--- config.mk ---
export PLATFORM = ihp-sg13g2
export DESIGN_NAME = sram_port_arbiter
export DESIGN_NICKNAME = d
export VERILOG_FILES = /design/src/rtl/sram_arb_pkg.sv /design/src/rtl/sram_port_arbiter_rr_arbiter.sv /design/src/rtl/sram_port_arbiter.sv
export SDC_FILE = /design/constraint.sdc
export NUM_CORES = 1
export LEC_CHECK = 0
export BUFFER_PORTS_ARGS = -buffer_cell sg13g2_buf_2
export CORE_AREA = 24 24 166 169
export DETAILED_ROUTE_END_ITERATION = 10
export DIE_AREA = 0 0 190 193
export SETUP_SLACK_MARGIN = 0.05
export SLEW_MARGIN = 40
export SYNTH_ARGS = -nofsm -noshare
export SYNTH_HDL_FRONTEND = slang
export SYNTH_SLANG_ARGS = --single-unit
--- constraint.sdc ---
create_clock -name clk -period 2.65 [get_ports clk]
set_clock_uncertainty 0.15 [all_clocks]
set_input_delay 0.265 -clock clk [delete_from_list [all_inputs] [get_ports clk]]
set_output_delay 0.265 -clock clk [all_outputs]
set_load 0.01 [all_outputs]
--- src/rtl/sram_arb_pkg.sv ---
// -----------------------------------------------------------------------------
// sram_arb_pkg
//
// Purpose: shared types and constants for the single-port SRAM arbiter.
//   req_e    : requester index order (fetch, load, store); also the bit
//              position of each requester in the valid/grant vectors.
//   N_REQ    : number of requesters sharing the SRAM.
//   WORD_LSB : lowest byte-address bit that selects a 64-bit SRAM word.
// -----------------------------------------------------------------------------
package sram_arb_pkg;

  localparam int N_REQ    = 3;
  localparam int WORD_LSB = 3;

  typedef enum logic [1:0] {
    REQ_FETCH = 2'd0,
    REQ_LOAD  = 2'd1,
    REQ_STORE = 2'd2
  } req_e;

endpackage : sram_arb_pkg

--- src/rtl/sram_port_arbiter_rr_arbiter.sv ---
// -----------------------------------------------------------------------------
// rr_arbiter
//
// Purpose: N-way round-robin arbiter with a registered priority pointer.
//   The requester at the pointer has the highest priority, then pointer+1,
//   pointer+2, ... (mod N). After a grant to index g the pointer moves to
//   (g+1) mod N; with no grant it holds. Pointer values >= N are treated as 0.
//
// Ports:
//   clk    in   clock
//   rstn   in   synchronous active-low reset (pointer -> 0)
//   req_i  in   N request bits
//   gnt_o  out  N grant bits, one-hot when any request is set, else zero
//   ptr_o  out  current registered pointer
// -----------------------------------------------------------------------------
module rr_arbiter #(
  parameter  int N  = 3,
  localparam int PW = (N > 1) ? $clog2(N) : 1
) (
  input  logic          clk,
  input  logic          rstn,
  input  logic [N-1:0]  req_i,
  output logic [N-1:0]  gnt_o,
  output logic [PW-1:0] ptr_o
);

  logic [PW-1:0] ptr_q;
  logic [PW-1:0] ptr_d;
  logic [PW-1:0] ptr_eff;
  logic [N-1:0]  gnt;
  logic [PW-1:0] gnt_idx;
  logic          gnt_found;

  // Out-of-range pointer values cannot occur after reset, but map them to
  // 0 so a corrupted pointer still yields a legal priority order.
  assign ptr_eff = (int'(ptr_q) >= N) ? '0 : ptr_q;

  // State register.
  // NOTE: sequential state uses non-blocking assignments so every flop
  // samples the pre-edge values and the update order cannot matter.
  always_ff @(posedge clk) begin
    if (!rstn) begin
      ptr_q <= '0;
    end else begin
      ptr_q <= ptr_d;
    end
  end

  // Grant: scan from the pointer upward and take the first request.
  // NOTE: every variable driven here gets a default first, so no path
  // leaves it unassigned and no latch is inferred.
  always_comb begin
    logic [PW:0]   sum;
    logic [PW-1:0] idx;
    gnt       = '0;
    gnt_idx   = '0;
    gnt_found = 1'b0;
    sum       = '0;
    idx       = '0;
    for (int i = 0; i < N; i++) begin
      // One extra bit keeps ptr+i from wrapping before the mod-N fold.
      sum = {1'b0, ptr_eff} + (PW+1)'(i);
      if (sum >= (PW+1)'(N)) begin
        sum = sum - (PW+1)'(N);
      end
      idx = sum[PW-1:0];
      if (!gnt_found && req_i[idx]) begin
        gnt[idx]  = 1'b1;
        gnt_idx   = idx;
        gnt_found = 1'b1;
      end
    end
  end

  // Next state: step past the granted requester, otherwise hold.
  always_comb begin
    ptr_d = ptr_eff;
    if (gnt_found) begin
      if (int'(gnt_idx) == N - 1) begin
        ptr_d = '0;
      end else begin
        ptr_d = gnt_idx + 1'b1;
      end
    end
  end

  // Outputs.
  always_comb begin
    gnt_o = gnt;
    ptr_o = ptr_q;
  end

endmodule : rr_arbiter

--- src/rtl/sram_port_arbiter.sv ---
// -----------------------------------------------------------------------------
// sram_port_arbiter
//
// Purpose: shares one single-port (1RW) 64-bit SRAM between instruction
//   fetch (read), data load (read) and data store (write). One requester is
//   granted per cycle in round-robin order; read data comes back one cycle
//   after the grant on the channel of the requester that issued the read.
//
// Parameters:
//   ADDR_WIDTH : SRAM word-index width (64-bit words)
//   XLEN       : byte-address width of the request ports
//
// Ports:
//   clk, rstn                 clock, synchronous active-low reset
//   fetch_a_*                 fetch request (valid/ready/addr, 4-byte aligned)
//   fetch_d_valid/_data       fetch response, 32-bit word selected by addr[2]
//   load_a_*                  load request (valid/ready/addr)
//   load_d_valid/_data        load response, full 64-bit word
//   store_*                   store request (valid/ready/addr/data/strb)
//   sram_req/_we/_addr        SRAM command, word index = addr[ADDR_WIDTH+2:3]
//   sram_wdata/_wmask         SRAM write data and byte mask (0 unless store)
//   sram_rdata                SRAM read data, valid 1 cycle after a read
//   conflict_cnt              saturating count of cycles with >= 2 valids
//
// Configuration:
//   SRAM_ARB_PERF_EN  when defined, builds the conflict counter; otherwise
//                     conflict_cnt is tied to 0 and no counter flops exist.
// -----------------------------------------------------------------------------
module sram_port_arbiter
  import sram_arb_pkg::*;
#(
  parameter int ADDR_WIDTH = 20,
  parameter int XLEN       = 64
) (
  input  logic                  clk,
  input  logic                  rstn,

  input  logic                  fetch_a_valid,
  output logic                  fetch_a_ready,
  input  logic [XLEN-1:0]       fetch_a_addr,
  output logic                  fetch_d_valid,
  output logic [31:0]           fetch_d_data,

  input  logic                  load_a_valid,
  output logic                  load_a_ready,
  input  logic [XLEN-1:0]       load_a_addr,
  output logic                  load_d_valid,
  output logic [63:0]           load_d_data,

  input  logic                  store_valid,
  output logic                  store_ready,
  input  logic [XLEN-1:0]       store_addr,
  input  logic [63:0]           store_data,
  input  logic [7:0]            store_strb,

  output logic                  sram_req,
  output logic                  sram_we,
  output logic [ADDR_WIDTH-1:0] sram_addr,
  output logic [63:0]           sram_wdata,
  output logic [7:0]            sram_wmask,
  input  logic [63:0]           sram_rdata,

  output logic [31:0]           conflict_cnt
);

  localparam int ADDR_MSB = ADDR_WIDTH + WORD_LSB - 1;

  logic [N_REQ-1:0] valid_v;
  logic [N_REQ-1:0] req_v;
  logic [N_REQ-1:0] gnt_v;
  logic [1:0]       arb_ptr;

  logic rsp_fetch_q, rsp_fetch_d;
  logic rsp_load_q,  rsp_load_d;
  logic rsp_bo_q,    rsp_bo_d;

  // ---------------------------------------------------------------------------
  // Arbitration
  // ---------------------------------------------------------------------------
  always_comb begin
    valid_v            = '0;
    valid_v[REQ_FETCH] = fetch_a_valid;
    valid_v[REQ_LOAD]  = load_a_valid;
    valid_v[REQ_STORE] = store_valid;
  end

  // Masking requests with rstn keeps every ready and sram_req low while
  // reset is held, even though the reset itself only acts at the edge.
  assign req_v = valid_v & {N_REQ{rstn}};

  rr_arbiter #(
    .N (N_REQ)
  ) u_rr_arbiter (
    .clk   (clk),
    .rstn  (rstn),
    .req_i (req_v),
    .gnt_o (gnt_v),
    .ptr_o (arb_ptr)
  );

  assign fetch_a_ready = gnt_v[REQ_FETCH];
  assign load_a_ready  = gnt_v[REQ_LOAD];
  assign store_ready   = gnt_v[REQ_STORE];

  // ---------------------------------------------------------------------------
  // SRAM drive
  // ---------------------------------------------------------------------------
  assign sram_req   = |gnt_v;
  assign sram_we    = gnt_v[REQ_STORE];
  assign sram_wdata = store_data;
  // A read must never carry a stale store mask into the macro.
  assign sram_wmask = gnt_v[REQ_STORE] ? store_strb : 8'h00;

  always_comb begin
    sram_addr = '0;
    if (gnt_v[REQ_FETCH]) begin
      sram_addr = fetch_a_addr[ADDR_MSB:WORD_LSB];
    end else if (gnt_v[REQ_LOAD]) begin
      sram_addr = load_a_addr[ADDR_MSB:WORD_LSB];
    end else if (gnt_v[REQ_STORE]) begin
      sram_addr = store_addr[ADDR_MSB:WORD_LSB];
    end
  end

  // ---------------------------------------------------------------------------
  // Read response pipeline: remember who read and which fetch half was asked
  // for, then steer the SRAM output one cycle later.
  // ---------------------------------------------------------------------------
  always_comb begin
    rsp_fetch_d = gnt_v[REQ_FETCH];
    rsp_load_d  = gnt_v[REQ_LOAD];
    rsp_bo_d    = gnt_v[REQ_FETCH] ? fetch_a_addr[2] : rsp_bo_q;
  end

  always_ff @(posedge clk) begin
    if (!rstn) begin
      rsp_fetch_q <= 1'b0;
      rsp_load_q  <= 1'b0;
      rsp_bo_q    <= 1'b0;
    end else begin
      rsp_fetch_q <= rsp_fetch_d;
      rsp_load_q  <= rsp_load_d;
      rsp_bo_q    <= rsp_bo_d;
    end
  end

  // Gating with rstn drops a response whose read was granted just before
  // reset was asserted: the flop still holds it during the first reset cycle.
  assign fetch_d_valid = rsp_fetch_q & rstn;
  assign load_d_valid  = rsp_load_q & rstn;
  assign fetch_d_data  = rsp_bo_q ? sram_rdata[63:32] : sram_rdata[31:0];
  assign load_d_data   = sram_rdata;

  // ---------------------------------------------------------------------------
  // Conflict counter
  // ---------------------------------------------------------------------------
`ifdef SRAM_ARB_PERF_EN
  logic        multi_valid;
  logic [31:0] conflict_q;
  logic [31:0] conflict_d;

  // Counts raw valids, not grants: this measures contention the core sees.
  assign multi_valid = (fetch_a_valid & load_a_valid) |
                       (fetch_a_valid & store_valid)  |
                       (load_a_valid  & store_valid);

  always_comb begin
    conflict_d = conflict_q;
    if (multi_valid && (conflict_q != 32'hFFFF_FFFF)) begin
      conflict_d = conflict_q + 32'd1;
    end
  end

  always_ff @(posedge clk) begin
    if (!rstn) begin
      conflict_q <= '0;
    end else begin
      conflict_q <= conflict_d;
    end
  end

  assign conflict_cnt = conflict_q;
`else
  assign conflict_cnt = 32'd0;
`endif

  // Address bits outside the SRAM word index, and the pointer, which is
  // exposed by the arbiter for observation only.
  logic unused_bits;
  assign unused_bits = ^{fetch_a_addr[XLEN-1:ADDR_MSB+1], fetch_a_addr[1:0],
                         load_a_addr[XLEN-1:ADDR_MSB+1],  load_a_addr[WORD_LSB-1:0],
                         store_addr[XLEN-1:ADDR_MSB+1],   store_addr[WORD_LSB-1:0],
                         arb_ptr};

endmodule : sram_port_arbiter

* Word-level counts from Yosys, hierarchy flattened
Cells that the tools add are included.
** Cells by class
- Bitwise logic cells :: 5
- $add $sub $neg :: 6
- Muxes and demuxes :: 32
- $lt $le $gt $ge :: 10
- Reduce and logical (&&, ||, !) cells :: 8
- Equal/unequal tests :: 1
** Operator list (number)
- 20-bit 2-to-1 mux :: 3
- 32-bit 2-to-1 mux :: 1
- 2-bit 2-to-1 mux :: 9
- 2-bit by 3-bit less-than comparator with 1-bit output (second input constant) :: 3
- 1-bit 2-to-1 mux :: 9
- 3-bit 2-to-1 mux :: 3
- 8-bit 2-to-1 mux :: 1
- 1-bit binary-select mux with 2-bit select :: 3
- 1-bit demux with 2-bit select :: 3
- 2-bit by 1-bit >= comparator with 1-bit output (second input constant) :: 3
- 3-bit by 2-bit >= comparator with 1-bit output (second input constant) :: 2
- 3-bit OR :: 2
- 2-bit subtractor (second input constant) :: 3
- 1-bit logical AND :: 5
- 2-bit >= comparator (second input constant) :: 2
- 2-bit by 1-bit adder with 3-bit output (second input constant) :: 1
- 2-bit by 2-bit adder with 3-bit output (second input constant) :: 1
- 3-bit AND :: 1
- 3-bit OR reduction :: 1
- 2-bit by 1-bit adder with 2-bit output (second input constant) :: 1
- 1-bit AND :: 2
- 2-bit equality test (second input constant) :: 1
- 1-bit logical NOT :: 2
** Word-level totals
- Input bits :: 333
- Register bits :: 5
- Output and inout bits :: 227

* Longest topological paths before layout
Gate-level depths: netlist of run 1.
- Word-level depth :: 16
- Mapped depth :: 7
- Depth with buffers taken out :: 5

* Cells and area by module
A second synthesis of run 1 with hierarchy kept.
** Unflattened totals
- Cell total of the unflattened synthesis :: 339
- Area total of the unflattened synthesis :: 3564.5 µm²
** Modules (own cells, without submodules)
- sram_port_arbiter :: times used 1, area an instance 3234.3 µm², cells an instance 313
- rr_arbiter :: times used 1, area an instance 330.2 µm², cells an instance 26

* Worst setup path before layout of run 1
OpenSTA, ideal clock, no wires.
- Path kind :: in2out
- Start :: in store_valid
- End :: out sram_addr[12]
- Data arrival time :: 0.878 ns
- Setup slack :: 1.357 ns
- Required time :: 2.235 ns
- Cell stages on the path :: 6
- Cell sequence :: or2_1 -> a221oi_1 -> buf_4 -> buf_8 -> a22oi_1 -> o21ai_1
** RTL lines
- start: declaration :: line sram_port_arbiter.sv:50 : input logic store_valid,
- 3-bit AND (*) :: line sram_port_arbiter.sv:89 : assign req_v = valid_v & {N_REQ{rstn}};
- 1-bit binary-select mux with 2-bit select :: line sram_port_arbiter_rr_arbiter.sv:67 : if (!gnt_found && req_i[idx]) begin
- 1-bit 2-to-1 mux (not written as such) :: line sram_port_arbiter_rr_arbiter.sv:67
- 1-bit 2-to-1 mux :: line sram_port_arbiter_rr_arbiter.sv:67
- 1-bit logical NOT :: line sram_port_arbiter_rr_arbiter.sv:67
- 1-bit logical AND :: line sram_port_arbiter_rr_arbiter.sv:67
- 1-bit 2-to-1 mux :: line sram_port_arbiter_rr_arbiter.sv:67
- 1-bit logical NOT :: line sram_port_arbiter_rr_arbiter.sv:67
- 1-bit logical AND :: line sram_port_arbiter_rr_arbiter.sv:67
- 3-bit 2-to-1 mux (*) :: line sram_port_arbiter_rr_arbiter.sv:67
- named net fetch_a_ready :: line sram_port_arbiter.sv:39 : output logic fetch_a_ready,
- 20-bit 2-to-1 mux (*) :: line sram_port_arbiter.sv:116 : if (gnt_v[REQ_FETCH]) begin
- end: declaration :: line sram_port_arbiter.sv:58 : output logic [ADDR_WIDTH-1:0] sram_addr,
The timed path passes the listed nets; every way through them passes the cells marked *. The select of a mux whose other input is x is not followed.

* Worst setup path in the final report of run 1
- Start :: in store_valid
- End :: out sram_addr[13]
** On the way
- Longest elaborated chain between the ends :: 13
** RTL lines
- 3-bit AND (*) :: line sram_port_arbiter.sv:89
- 1-bit binary-select mux with 2-bit select :: line sram_port_arbiter_rr_arbiter.sv:67
- 1-bit 2-to-1 mux (not written as such) :: line sram_port_arbiter_rr_arbiter.sv:67
- 1-bit 2-to-1 mux :: line sram_port_arbiter_rr_arbiter.sv:67
- 1-bit logical NOT :: line sram_port_arbiter_rr_arbiter.sv:67
- 1-bit logical AND :: line sram_port_arbiter_rr_arbiter.sv:67
- 1-bit 2-to-1 mux :: line sram_port_arbiter_rr_arbiter.sv:67
- 1-bit logical NOT :: line sram_port_arbiter_rr_arbiter.sv:67
- 1-bit logical AND :: line sram_port_arbiter_rr_arbiter.sv:67
- 3-bit 2-to-1 mux (*) :: line sram_port_arbiter_rr_arbiter.sv:67
- 20-bit 2-to-1 mux :: line sram_port_arbiter.sv:120 : end else if (gnt_v[REQ_STORE]) begin
- 20-bit 2-to-1 mux :: line sram_port_arbiter.sv:118 : end else if (gnt_v[REQ_LOAD]) begin
- 20-bit 2-to-1 mux (*) :: line sram_port_arbiter.sv:116
Mark *: on every way between the ends. The rest lies on a longest branch, timed or not. The select of a mux whose other input is x is not followed.

==> flow_summary_export.csv, run 1 <==
group,metric,value,unit
clocking,cts_hold_buf,0,
setup_path,crit_buf_inv,3,
drt,dr.pass1.iters,4,
final_layout,final_core_util,25.0,%
final_layout,fin_nets,845,
yosys,netlist_top_cells_count,"162 x buf_1, 41 x inv_1, 32 x mux2_1",
setup_path,cp_data_required_time,2.24,ns
placement,place.gp.congestion,0.632,
setup_path,cp.arrival,1.54,ns
placement,dp.cells,507,
drt,drc,0,
yosys,synthDistinctLibCells,21,
clocking,htreeDepth,1,
setup_path,path_delay_family,"compound AO/OA/AOI/OAI gates",
die,tapCellCount,0,
yosys,synthCells,360,
global_route,antenna_found_initial,0,
yosys,syn_area,3400,sq um
drt,routedWlPerCell,35.6,um
sta,rsz0062_at_grt,"no",
final_layout,syn_to_final_growth,45.5,%
sta,setup_ws,0.693,ns
pwr,p_leak,953,nW
sta,whs,0.152,ns
sta,hold_viol_final,0,
sta,fin_setup_tns,0,ns
yosys,synth_warnings,1,
setup_path,crit_fanout,8,
die,dieArea,36700,sq um
sta,drv_fanout,0,
sta,relSlewSlack,77.2,%
drt,dr_wl_metal3,9660,um
clocking,clk_pin_slew,0.02,ns
setup_path,critPathKind,"input pin to output port",
worst_hold_path,hold_class,"input pin to flop",
run_status,status,"complete, no violations",
sta,max_slew.worst_pin.slew,0.571,ns
yosys,ys_seq_area_share,7.21,%
final_layout,antenna_cells,0,
clocking,cts_buffers,3,
yosys,synth.most_common_cell,"buf_1",
yosys,synth_ff_type,"dfrbpq_1",
setup_path,crit_top_cell,"buf_2",
die,ioPinCount,560,
drt,ant_nets,0,
yosys,synth.largest_area_cell,"buf_1",
yosys,synth_area_per_cell,9.44,sq um
setup_path,max_stage_delay,0.48,ns
global_route,grt_max_degree,9,
setup_path,start_kind,"input pin",
die,core_area,19800,sq um
drt,vias,2401,
placement,preCtsSetupSlack,0.706,ns
final_layout,multi_input_area,1550,sq um
sta,slew_viol_final,0,
clocking,clock_sinks,5,
setup_path,cp_slowest_cell,"a221oi_1",
clocking,clk_latency,0.12,ns
final_layout,fillers,1430,
pwr,power.density,112,nW/um^2
die,initial_core_util,17.2,%
sta,fin_crit_sh,73.9,%
flow_run,maxCapViolations,0,
final_layout,seqCellArea,245,sq um
global_route,grt_pass1_vias,2575,
sta,clock.fmax,511,MHz
yosys,synth_top_area_share,34.6,%
setup_path,cp_cell_sequence,"buf_2 > or2_1 > a221oi_1 > buf_1 > a22oi_1 > o21ai_1 > buf_2",
global_route,grt_use_total,6.10,%
yosys,synth_area_leaders,"buf_1 35%, mux2_1 17%, dfrbpq_1 7.2%",
die,fp.dieW,190,um
global_route,grt-ovfl-total,0,
drt,metal4WireLength,141,um
clocking,cts_tree,"done",
yosys,synth-seq-cells,5,
die,die_y,193,um
placement,dpl.hpwl,17000,um
sta,setup_viol_count_final,0,
final_layout,drive_gt1_share,53.2,%
clocking,clock_path_buffers,2,
clocking,cts_resized,0,
drt,drt-initial-drc-count,87,
placement,io_buffers,268,
drt,routed_wl,18200,um
sta,fin_crit,1.96,ns
clocking,cts_setup_buffers,0,
drt,post_drt_via_cell_ratio,4.70,
global_route,grt_first_pass_wirelength,23200,um
final_layout,instances_no_fill,511,
drt,wl_metal2,8400,um
clocking,root_buffer,"buf_8",
die,rows,37,
pwr,ir_drop,765,uV
setup_path,cp-end-kind,"output port",
==> worst min-delay path, cell delays in order <==
cell	delay (ns)
buf_2	0.06
nand2_1	0.03
o21ai_1	0.04
==> cell usage in the layout (no fill, tap or decap) <==
cell type / instances
a22oi_1: 20
buf_2: 268
and2_1: 13
nor2_1: 4
nand2b_1: 3
a21oi_1: 5
or2_1: 1
mux2_1: 32
nor2b_2: 1
nor2b_1: 5
nor3_1: 21
a221oi_1: 2
o21ai_1: 23
dfrbpq_1: 5
buf_1: 21
buf_8: 3
tielo: 32
tiehi: 5
nand2_1: 5
inv_1: 42
==> metal layers <==
metal	global-route usage [%]	share of wire (%)
Metal2	12.7	46
Metal3	11.6	53
Metal4	0.111	0.77
Metal5	0	0
==> kinds of logic after synthesis <==
logic type | count (synthesis) | synth area share [%]
AOI/OAI and AO/OA | 50 | 14.7
buffers and inverters | 218 | 46.8
DFF | 5 | 7.21
muxes | 32 | 17.1
other | 2 | 0.427
and+or+nand+nor | 53 | 13.8
==> area by class of cell <==
cell class                 count  share of cell area (%)
timing repair buffer         289                    52.2
multi-input combinational    135                    31.3
sequential                     5                    4.95
inverter                      41                    4.51
clock buffer                   3                    1.43
tie                           37                    5.43
clock inverter                 1                   0.110
==> flip-flops by register name (all words and copies together) (netlist names) <==
signal,flops
rsp_bo_q,1
rsp_fetch_q,1
rsp_load_q,1
u_rr_arbiter.ptr_o,2
==> final timing paths <==
kind,slack (ns),cells past startpoint,from,end
worst max-delay path,0.69,7,store_valid,sram_addr[13]
worst max register to register,1.05,6,u_rr_arbiter.ptr_o[1]$_SDFF_PN0_,rsp_bo_q$_SDFFE_PN0P_
worst min-delay path,0.15,3,fetch_a_addr[2],rsp_bo_q$_SDFFE_PN0P_
worst min register to register,0.22,2,rsp_bo_q$_SDFFE_PN0P_,rsp_bo_q$_SDFFE_PN0P_
==> report_power, final <==
group	total [W]	internal, W	switching, W
Combinational	0.000329	0.000168	0.000161
Clock	0.000113	0.0000841	0.0000283
Sequential	0.000112	0.000108	0.00000373
Total	0.000554	0.000360	0.000193
==> per-stage QoR <==
stage	area (sq um)	total power, W
2_1_floorplan	3650	0.000314
3_3_place_gp	4870	0.000438
3_5_place_dp	4870	0.000440
4_1_cts	4950	0.000555
5_1_grt	4950	0.000588
6_report	4950	0.000554
Note: power is estimated with default switching activity, not from simulation.
==> run 2: changes to the inputs <==
Settings changed: CORE_AREA 24 24 166 169 to 24 24 168 171, DIE_AREA 0 0 190 193 to 0 0 192 195.
Clock period 2.65 ns to 1.98 ns, I/O delays scaled along.
==> flow_summary_export.csv, run 2 (synthesis gave the netlist of run 1 again) <==
group,metric,value,unit
sta,slew_viol_final,0,
sta,clock.fmax,607,MHz
drt,post_drt_via_cell_ratio,4.52,
sta,max_slew.worst_pin.slew,0.345,ns
final_layout,drive_gt1_share,52.9,%
sta,drv_fanout,0,
sta,fin_setup_tns,0,ns
sta,fin_crit,1.65,ns
clocking,cts_tree,"done",
worst_hold_path,hold_class,"input pin to flop",
pwr,p_leak,1010,nW
die,dieArea,37400,sq um
setup_path,critPathKind,"flop to output port",
pwr,power.switching,0.000258,W
clocking,clock_path_buffers,2,
clocking,clock_sinks,5,
pwr,power.internal,0.000483,W
final_layout,syn_to_final_growth,46.2,%
sta,fin_crit_sh,83.3,%
drt,dr.pass1.iters,6,
clocking,cts_resized,0,
global_route,grt-ovfl-total,0,
clocking,cts_hold_buf,0,
drt,ant_nets,0,
pwr,p_sw_share,34.8,%
drt,routed_wl,19200,um
pwr,pwr-share-clk,20.2,%
die,core_area,20700,sq um
final_layout,multi_input_area,1550,sq um
final_layout,seqCellArea,245,sq um
sta,rsz0062_at_grt,"no",
final_layout,antenna_cells,0,
drt,drc,0,
die,ioPinCount,560,
placement,placed_cell_area,4890,sq um
placement,io_buffers,268,
clocking,cts_buffers,3,
die,tapCellCount,0,
clocking,cts_setup_buffers,0,
clocking,clk_pin_slew,0.02,ns
die,fp.dieW,192,um
die,rows,38,
clocking,root_buffer,"buf_8",
drt,routedWlPerCell,37.4,um
setup_path,max_stage_delay,0.30,ns
final_layout,final_core_util,24.0,%
setup_path,cp-end-kind,"output port",
final_layout,fin_nets,848,
die,initial_core_util,16.4,%
drt,drt-initial-drc-count,55,
global_route,grt_pass1_vias,2535,
placement,place.gp.congestion,0.643,
setup_path,cp_cell_sequence,"nand2b_1 > a21oi_1 > a21oi_1 > inv_1 > buf_1 > and2_1 > buf_2",
final_layout,largest_register_ffs,2,
drt,vias,2325,
global_route,grt_max_degree,9,
setup_path,crit_fanout,8,
final_layout,layout_commonest_cell,"buf_2",
flow_run,maxCapViolations,0,
die,die_y,195,um
setup_path,cp_slowest_cell,"a21oi_1",
global_route,grt_use_total,6.32,%
sta,setup_viol_count_final,0,
pwr,p_seq_share,20.3,%
global_route,antenna_found_initial,0,
setup_path,cp_data_required_time,1.63,ns
pwr,power.density,149,nW/um^2
sta,relSlewSlack,86.3,%
sta,hold_viol_final,0,
placement,dpl.hpwl,18100,um
final_layout,final_cell_mix,"268 x buf_2, 42 x inv_1, 32 x mux2_1, 32 x tielo, 24 x buf_1",
global_route,grt_first_pass_wirelength,24500,um
setup_path,crit_top_cell,"a21oi_1",
final_layout,stdcell_area,4970,sq um
placement,preCtsSetupSlack,0.379,ns
setup_path,start_kind,"flop",
clocking,clk_latency,0.12,ns
clocking,htreeDepth,1,
sta,setup_ws,0.331,ns
run_status,status,"complete, no violations",
setup_path,cp.arrival,1.30,ns
pwr,ir_drop,1850,uV
final_layout,fillers,1509,
pwr,comb_power_share,59.5,%
[run 2: changes by cell type in the layout (fill, tap and decap cells not counted), sizes merged]
cell / change
buf: +3
[run 2: critical path: cells and delay by family, from the launching register on]
family / cells / cell delay (ns)
DFF: 1 / 0.25
and+or+nand+nor: 2 / 0.21
AOI/OAI and AO/OA: 2 / 0.37
buffers and inverters: 3 / 0.35
[run 2: path summary, 6_finish.rpt]
kind,from,end,slack [ns],depth (start not counted)
worst max-delay path,u_rr_arbiter.ptr_o[1]$_SDFF_PN0_,sram_wmask[5],0.33,7
worst min-delay path,fetch_a_addr[2],rsp_bo_q$_SDFFE_PN0P_,0.09,3
worst max register to register,u_rr_arbiter.ptr_o[1]$_SDFF_PN0_,rsp_bo_q$_SDFFE_PN0P_,0.70,6
worst min register to register,u_rr_arbiter.ptr_o[1]$_SDFF_PN0_,rsp_fetch_q$_SDFF_PN0_,0.25,1
[run 2: power groups by stage]
stage / combinational, W / clock, W / sequential [W]
3_5_place_dp: 0.000441 / 0 / 0.000152
6_report: 0.000442 / 0.000150 / 0.000151
3_3_place_gp: 0.000438 / 0 / 0.000152
4_1_cts: 0.000442 / 0.000154 / 0.000151
2_1_floorplan: 0.000272 / 0 / 0.000148
5_1_grt: 0.000480 / 0.000159 / 0.000152
[run 2: stage by stage]
stage | std cells | power (W) | hold slack, ns
2_1_floorplan | 395 | 0.000421 | 0.144
3_3_place_gp | 510 | 0.000591 | 0.215
3_5_place_dp | 510 | 0.000593 | 0.217
4_1_cts | 514 | 0.000747 | 0.0808
5_1_grt | 514 | 0.000792 | 0.0929
6_report | 514 | 0.000742 | 0.0892
[run 2: layout make-up]
type                            instances  share of cell area, %
Tie cell                               37                   5.41
Timing Repair Buffer                  292                   52.4
Sequential cell                         5                   4.93
Multi-Input combinational cell        135                   31.2
Clock inverter                          1                  0.110
Inverter                               41                   4.49
Clock buffer                            3                   1.42
[run 2: per-layer routing]
| layer | wire [um] | vias to the layer above | share of wire [%] | global-route usage, % |
|---|---|---|---|---|
| Metal1 | - | 1268 | - | - |
| Metal2 | 8780 | 1039 | 46 | 13.1 |
| Metal3 | 10400 | 18 | 54 | 12.2 |
| Metal4 | 60 | 0 | 0.31 | 0.0585 |
| Metal5 | 0 | - | 0 | 0 |
